==> config.mk <==
export PLATFORM = asap7
export DESIGN_NAME = ascon_input_sequencer
export DESIGN_NICKNAME = d
export VERILOG_FILES = /design/src/rtl/ascon_input_sequencer.sv
export SDC_FILE = /design/constraint.sdc
export NUM_CORES = 1
export LEC_CHECK = 0
export ABC_AREA = 1
export BUFFER_PORTS_ARGS = -buffer_cell BUFx2_ASAP7_75t_R
export CAP_MARGIN = 20
export CORE_ASPECT_RATIO = 1.2
export CORE_MARGIN = 2
export CORE_UTILIZATION = 50
export CORNER = BC
export CTS_CLUSTER_DIAMETER = 10
export CTS_CLUSTER_SIZE = 8
export DETAILED_ROUTE_END_ITERATION = 12
export PLACE_DENSITY = 0.73
export SYNTH_ARGS = -nofsm -noshare
export SYNTH_HDL_FRONTEND = slang
export SYNTH_SLANG_ARGS = --single-unit
==> constraint.sdc <==
# times in ps, capacitances in fF
create_clock -name clk_i -period 630 [get_ports clk_i]
set_input_delay 0 -clock clk_i [delete_from_list [all_inputs] [get_ports clk_i]]
set_output_delay 0 -clock clk_i [all_outputs]
set_load 2 [all_outputs]
==> src/rtl/ascon_input_sequencer.sv <==
// ASCON-AEAD128 absorb sequencer: gates source words into the core and
// steers the pad unit through AD then DI blocks, incl. pad-only finals.
// Ports: clk_i/rst_ni, clear_i, start_i, ad_len_i/di_len_i (bytes),
//   src_valid_i/src_ready_o, core_valid_o/core_ready_i,
//   pad_en_o, sel_ad_o, ad_pad_idx_o, di_pad_idx_o, last_o, busy_o, done_o.
module ascon_input_sequencer #(
  parameter int LEN_W = 32
) (
  input  logic             clk_i,
  input  logic             rst_ni,
  input  logic             clear_i,
  input  logic             start_i,
  input  logic [LEN_W-1:0] ad_len_i,
  input  logic [LEN_W-1:0] di_len_i,
  input  logic             src_valid_i,
  output logic             src_ready_o,
  output logic             core_valid_o,
  input  logic             core_ready_i,
  output logic             pad_en_o,
  output logic             sel_ad_o,
  output logic [3:0]       ad_pad_idx_o,
  output logic [3:0]       di_pad_idx_o,
  output logic             last_o,
  output logic             busy_o,
  output logic             done_o
);

  localparam int BLOCK_WIDTH = 128;
  localparam int PAD_AW      = 4;
  localparam logic [LEN_W-1:0] BLK_BYTES =
    LEN_W'(BLOCK_WIDTH / 8);

  typedef enum logic [1:0] {
    IDLE,
    AD,
    DI
  } state_t;

  state_t             state_q;
  logic [LEN_W-1:0]   rem_q;
  logic [LEN_W-1:0]   di_len_q;
  logic               done_q;

  logic               active;
  logic               full;
  logic               last;
  logic               pad_only;
  logic [PAD_AW-1:0]  idx;
  logic               xfer;

  assign active   = (state_q != IDLE);
  assign full     = (rem_q >= BLK_BYTES);
  assign last     = active & ~full;
  // Exact multiple of the block size: padding block with no data word.
  assign pad_only = last & (rem_q == '0);
  assign idx      = last ? rem_q[PAD_AW-1:0] : '0;

  assign core_valid_o = active & (pad_only | src_valid_i);
  assign src_ready_o  = active & core_ready_i & ~pad_only;
  assign xfer         = core_valid_o & core_ready_i;

  assign pad_en_o     = last;
  assign last_o       = last;
  assign sel_ad_o     = (state_q == AD);
  assign ad_pad_idx_o = (state_q == AD) ? idx : '0;
  assign di_pad_idx_o = (state_q == DI) ? idx : '0;
  assign busy_o       = active;
  assign done_o       = done_q;

  always_ff @(posedge clk_i or negedge rst_ni) begin
    if (!rst_ni) begin
      state_q  <= IDLE;
      rem_q    <= '0;
      di_len_q <= '0;
      done_q   <= 1'b0;
    end else begin
      done_q <= 1'b0;
      if (clear_i) begin
        state_q <= IDLE;
        rem_q   <= '0;
      end else begin
        unique case (state_q)
          IDLE: begin
            if (start_i) begin
              di_len_q <= di_len_i;
              if (ad_len_i != '0) begin
                state_q <= AD;
                rem_q   <= ad_len_i;
              end else begin
                state_q <= DI;
                rem_q   <= di_len_i;
              end
            end
          end
          AD: begin
            if (xfer) begin
              if (full) begin
                rem_q <= rem_q - BLK_BYTES;
              end else begin
                state_q <= DI;
                rem_q   <= di_len_q;
              end
            end
          end
          DI: begin
            if (xfer) begin
              if (full) begin
                rem_q <= rem_q - BLK_BYTES;
              end else begin
                state_q <= IDLE;
                done_q  <= 1'b1;
              end
            end
          end
          default: state_q <= IDLE;
        endcase
      end
    end
  end

endmodule

==> results.yml, run 1 <==
clock_network:
  cts_made_buffers: 9
  clock-sinks: 67
  cts_resized: 0
  clk_latency_ps: 48
  cts_max_level: 3
  postCtsHoldBufs: 161
  cts_tree: "built"
  cts_root_buf: "BUFx4"
  postCtsSetupRepairBufs: 0
  clk_pin_slew_ps: 18
  ctsLongestPathBuffers: 2
timing:
  final.setup.tns_ps: 0
  period_minus_slack_ps: 363
  finalSetupViolCount: 0
  rsz0062_at_grt: "false"
  fin_crit_sh_pct: 57.6
  skew_ps: 3.75
  hold_viol_final: 0
  finalMaxSlewViolations: 0
  setup_slack_ps: 267
  worst_pin_slew_ps: 246
  holdWs_ps: 2.21
  clock.fmax_mhz: 2760
  timing.slew.headroom_pct: 23.2
flow_run:
  max_cap_violations: 0
synthesis:
  synth_top_cell_area_share_pct: 32.9
  synth_area_leader_cell: "DFFASRHQNx1"
  ys.flop_type: "DFFASRHQNx1"
  async_reset_ff_share_pct: 100
  ys_ff_latch: 67
  synth_area_leaders: "DFFASRHQNx1 (33%), OAI21x1 (11%), NOR2x1 (9.4%), NAND2x1 (8.2%), AOI21x1 (5.1%)"
  ys_seq_area_share_pct: 32.9
  yosysUniqueCellTypes: 29
  netlist_instances: 590
  yosysWarnings: 1
  syn_area_um2: 77.1
  syn_avg_cell_area_um2: 0.131
  yosysMostFrequentCell: "NOR2x1"
  synth_common_cells: "NOR2x1 (83), OAI21x1 (76), NAND2x1 (72)"
power:
  leakage_nw: 50.5
  swShare_pct: 46.9
  power.internal_mw: 0.614
  irDropWorstVdd_v: 0.00440
  p_sw_mw: 0.542
  pwr-share-seq_pct: 28.9
  comb_power_share_pct: 60.3
  power.total_mw: 1.16
  power.clock.fraction_pct: 10.8
  powerDensity_mw_per_mm2: 11500
layout:
  drive_above_1_share_pct: 39.5
  final_cell_count_no_fill: 994
  layout.nets: 961
  fin_util_pct: 67.5
  syn2layout_area_growth_pct: 30.2
  diodes: 0
  n_fill_cell: 697
  final_cell_area_um2: 100
detailed_routing:
  drc_errors: 0
  wire_per_inst_um: 2.00
  viasPerCell: 6.64
  ant_nets: 0
  dr.pass1.iters: 4
  finalWirelength_um: 1990
  vias: 6596
  drt_iter0_markers: 153
min_path:
  holdCritPathClass: "input port to flop"
floorplan:
  num_rows: 49
  coreArea_um2: 149
  io_pins: 85
  die_x_um: 15.3
  initial_utilization_pct: 51.9
  dieHeight_um: 17.6
  die_area_um2: 270
critical_path:
  path_class: "flop to flop"
  end_kind: "flop"
  max_stage_delay_ps: 77
  crit_fanout: 21
  crit_slowest_cell: "NAND2x1"
  worstPathArrival_ps: 404
  critPathLaunchType: "flop"
  crit_family: "simple AND/OR/NAND/NOR gates"
  critPathBufInv: 1
  crit_required_ps: 672
  path_cells: "NAND2x2 -> NOR2x2 -> NAND2x2 -> NOR2x2 -> NAND2x2 -> NOR2x2 -> NAND2x1 -> BUFx3 -> NOR2x1 -> AOI21x1 -> AND2x2 -> OAI21x1"
placement:
  place_ws_ps: 277
  numPortBuffers: 84
  dp_hpwl_um: 1330
  place_area_um2: 86.7
  placed_cells: 816
  routabilityCongestion: 0.580
grt:
  gr-usage-all-layers_pct: 9.15
  grt_pass1_wl_um: 3170
  overflow: 0
  grt_pass1_vias: 6227
  grt_max_degree: 68
run_status:
  status: "finished clean"
==> power by group through the flow <==
| stage | logic [mW] | registers (mW) | clock network, mW |
|---|---|---|---|
| floorplan | 0.582 | 0.327 | 0 |
| detailed placement | 0.633 | 0.336 | 0 |
| global placement | 0.628 | 0.335 | 0 |
| CTS | 0.691 | 0.333 | 0.126 |
| finish | 0.697 | 0.334 | 0.125 |
| global route | 0.728 | 0.338 | 0.131 |
==> worst paths after layout <==
kind,slack [ps],endpoint,start,cells after the start
hold reg to reg,50,di_len_q[24],di_len_q[24],2
max in group asynchronous,564,rem_q[30],rst_ni,3
setup / recovery,267,rem_q[11],rem_q[4],12
hold / removal,2,di_len_q[5],di_len_i[5],5
setup reg to reg,267,rem_q[11],rem_q[4],12
min in group asynchronous,6,di_len_q[9],rst_ni,3
==> placed cells by master, fill, tap and decap left out, types with 6 or more instances in the layout <==
master and instances:
AND2x2 25, AND3x1 14, AO21x1 19, AOI21x1 34, BUFx2 247, BUFx4 9, DFFASRHQNx1 67, INVx1 60
NAND2x1 71, NAND2x2 6, NAND3x1 9, NOR2x1 83, NOR2x2 6, NOR3x1 8, OA21x2 38, OAI21x1 76
OAI22x1 19, OR4x1 6, TIEHIx1 67, XOR2x2 10
==> worst min-delay path: cells and delay by family <==
| family | cells | cell delay (ps) |
|---|---|---|
| AOI/OAI and AO/OA | 1 | 16 |
| buffers and inverters | 4 | 48 |
==> layer usage <==
layer  global-route usage, %  up-vias  wire length (um)
M1                         -     2491                 -
M2                      19.3     3598               664
M3                      19.1      434              1010
M4                      2.68       73               216
M5                      3.22        0                95
M6                         0        0                 0
M7                         0        -                 0
==> flip-flops by register name (all words and copies together), names as in the netlist <==
register / count
di_len_q: 32
done_o: 1
state_q: 2
rem_q: 32
==> cell type report <==
cell class                      instances  area, um2  area share (%)
Clock buffer                           13       1.57            1.57
Clock inverter                          3      0.233           0.232
Inverter                               63       2.81            2.80
Multi-Input combinational cell        436       46.5            46.4
Sequential cell                        67       25.4            25.3
Tap cell                               98       2.86            2.85
Tie cell                               67       2.93            2.92
Timing Repair Buffer                  247       18.0            18.0
==> logic make-up after synthesis <==
| logic type | synth area share (%) |
|---|---|
| AO/OA/AOI/OAI | 28.6 |
| XOR/XNOR | 2.08 |
| buffers and inverters | 6.73 |
| flip-flops | 32.9 |
| other | 0.0567 |
| AND/OR/NAND/NOR | 29.6 |
(Power assumes the default switching activity.)
==> run 2: changes to the inputs <==
Settings changed: ABC_AREA 1 to 0, PLACE_DENSITY 0.73 to 0.76.
Clock period 630 ps to 315 ps, I/O delays scaled along.
==> results.yml, run 2 <==
run_status:
  status: "finished clean"
power:
  p_sw_mw: 0.358
  pwr-share-seq_pct: 33.9
  comb_power_share_pct: 40.6
  powerDensity_mw_per_mm2: 11400
  power.clock.fraction_pct: 25.6
  leakage_nw: 44.6
  irDropWorstVdd_v: 0.00494
  swShare_pct: 34.0
  power.internal_mw: 0.696
clock_network:
  cts_tree: "built"
  cts_root_buf: "BUFx4"
  clock-sinks: 67
  postCtsSetupRepairBufs: 0
  postCtsHoldBufs: 146
  cts_made_buffers: 9
  ctsLongestPathBuffers: 2
  cts_resized: 0
  clk_latency_ps: 48
  clk_pin_slew_ps: 18
  cts_max_level: 3
critical_path:
  crit_required_ps: 356
  worstPathArrival_ps: 338
  critPathLaunchType: "flop"
  crit_fanout: 15
  cp-startpoint: "rem_q[9]"
  path_class: "flop to flop"
  reg2reg_from: "rem_q[9]"
  end_kind: "flop"
synthesis:
  async_reset_ff_share_pct: 100
  synth_top_cell_area_share_pct: 37.2
  yosysWarnings: 1
  ys.flop_type: "DFFASRHQNx1"
  synth_compound_gate_area_share_pct: 30.4
  synth_xor_area_share_pct: 2.58
  synth-simple-area-share_pct: 22.3
  yosysMostFrequentCell: "DFFASRHQNx1"
  yosysUniqueCellTypes: 37
  syn_area_um2: 68.3
  netlist_instances: 485
  synth_area_leaders: "DFFASRHQNx1 (37%), AND2x2 (6.2%), AO21x1 (5.9%), OAI22x1 (5.3%), AOI221x1 (4.5%)"
  synth_common_cells: "DFFASRHQNx1 (67), AND2x2 (48), AO21x1 (46), INVx1 (46), BUFx2 (32)"
  ys_ff_latch: 67
  syn_avg_cell_area_um2: 0.141
  synth_area_leader_cell: "DFFASRHQNx1"
  synth_comb_area_leader: "compound AO/OA/AOI/OAI gates"
  ys_seq_area_share_pct: 37.2
  synthAdderAreaFrac_pct: 0
placement:
  dp_hpwl_um: 1300
  numPortBuffers: 84
  placed_cells: 706
  routabilityCongestion: 0.600
layout:
  syn2layout_area_growth_pct: 35.0
  regArea_um2: 25.4
  drive_above_1_share_pct: 48.6
  diodes: 0
  final_cell_count_no_fill: 882
  n_fill_cell: 618
  multi_input_area_um2: 37.7
  top_regs: "di_len_q (32), rem_q (32), state_q (2)"
  mostFrequentLayoutCells: "BUFx2 (246), DFFASRHQNx1 (67), TIEHIx1 (67)"
  final_common_cell: "BUFx2"
  layout.nets: 856
timing:
  clock.fmax_mhz: 3380
  skew_ps: 3.69
  rsz0062_at_grt: "false"
  fin_crit_sh_pct: 94.0
  finalMaxSlewViolations: 0
  timing.slew.headroom_pct: 27.7
  period_minus_slack_ps: 296
  worst_pin_slew_ps: 231
  final.setup.tns_ps: 0
  hold_viol_final: 0
  finalSetupViolCount: 0
detailed_routing:
  drt_iter0_markers: 195
  ant_nets: 0
  finalWirelength_um: 1960
  wire_per_inst_um: 2.22
  viasPerCell: 7.30
  dr.pass1.iters: 4
  vias: 6435
  drc_errors: 0
floorplan:
  initial_utilization_pct: 51.9
  io_pins: 85
  die_area_um2: 246
  dieHeight_um: 16.8
  coreArea_um2: 131
  die_x_um: 14.7
  num_rows: 46
grt:
  gr-usage-all-layers_pct: 9.27
  grt_pass1_wl_um: 3000
  overflow: 0
  grt_max_degree: 68
  grt_pass1_vias: 6027
min_path:
  min_from: "di_len_i[5]"
  holdCritPathClass: "input port to flop"
flow_run:
  max_cap_violations: 0
[run 2: worst paths after layout]
check / endpoint / slack (ps) / depth (start not counted)
setup / recovery: rem_q[5] / 19 / 6
hold / removal: di_len_q[5] / 0.8 / 5
setup reg to reg: rem_q[5] / 19 / 6
hold reg to reg: rem_q[17] / 41 / 1
max in group asynchronous: di_len_q[31] / 258 / 2
min in group asynchronous: di_len_q[23] / 10 / 2
[run 2: layout make-up]
type / count / area share, %
Multi-Input combinational cell: 332 / 40.9
Sequential cell: 67 / 27.6
Timing Repair Buffer: 262 / 21.1
Tie cell: 67 / 3.18
Tap cell: 92 / 2.91
Inverter: 47 / 2.25
Clock buffer: 15 / 2.15
[run 2: cells by family after synthesis]
group                  count (synthesis)
AO/OA/AOI/OAI                        163
XOR/XNOR                              11
buffers and inverters                 85
flip-flops                            67
other                                  1
AND/OR/NAND/NOR                      158
[run 2: worst max-delay path, cell delays in order, from the launching register on]
cell and delay, ps:
DFFASRHQNx1 51, AND5x1 43, AND2x2 31, AND4x2 48, NOR3x2 35, OR2x2 46
AO32x1 29
[run 2: routing by layer]
| metal | global-route usage (%) | share of wire, % | routed length (um) |
|---|---|---|---|
| M7 | 0 | 0 | 0 |
| M6 | 0 | 0 | 0 |
| M3 | 19.5 | 51 | 995 |
| M4 | 2.80 | 13 | 254 |
| M5 | 2.99 | 4.3 | 84 |
| M2 | 19.6 | 32 | 625 |
[run 2: power groups by stage]
stage	Clock, mW	Sequential, mW	Combinational, mW
after floorplan	0	0.356	0.293
after global placement	0	0.361	0.347
after detailed placement	0	0.362	0.351
after CTS	0.268	0.356	0.415
after global routing	0.277	0.359	0.442
final	0.270	0.357	0.427
[run 2: per-stage QoR]
| stage | setup slack (ps) | hold WS [ps] | instance area, um2 | util [%] | total power [mW] |
|---|---|---|---|---|---|
| finish | 18.8 | 0.758 | 92.2 | 70.1 | 1.05 |
| global route | 12.7 | 0.0438 | 92.2 | 70.1 | 1.08 |
| CTS | 24.0 | -15.8 | 91.1 | 69.3 | 1.04 |
| detailed placement | 26.5 | 15.9 | 78.5 | 59.7 | 0.713 |
| global placement | 34.0 | 15.7 | 78.5 | 59.7 | 0.709 |
| floorplan | 53.9 | -16.9 | 71.2 | - | 0.649 |
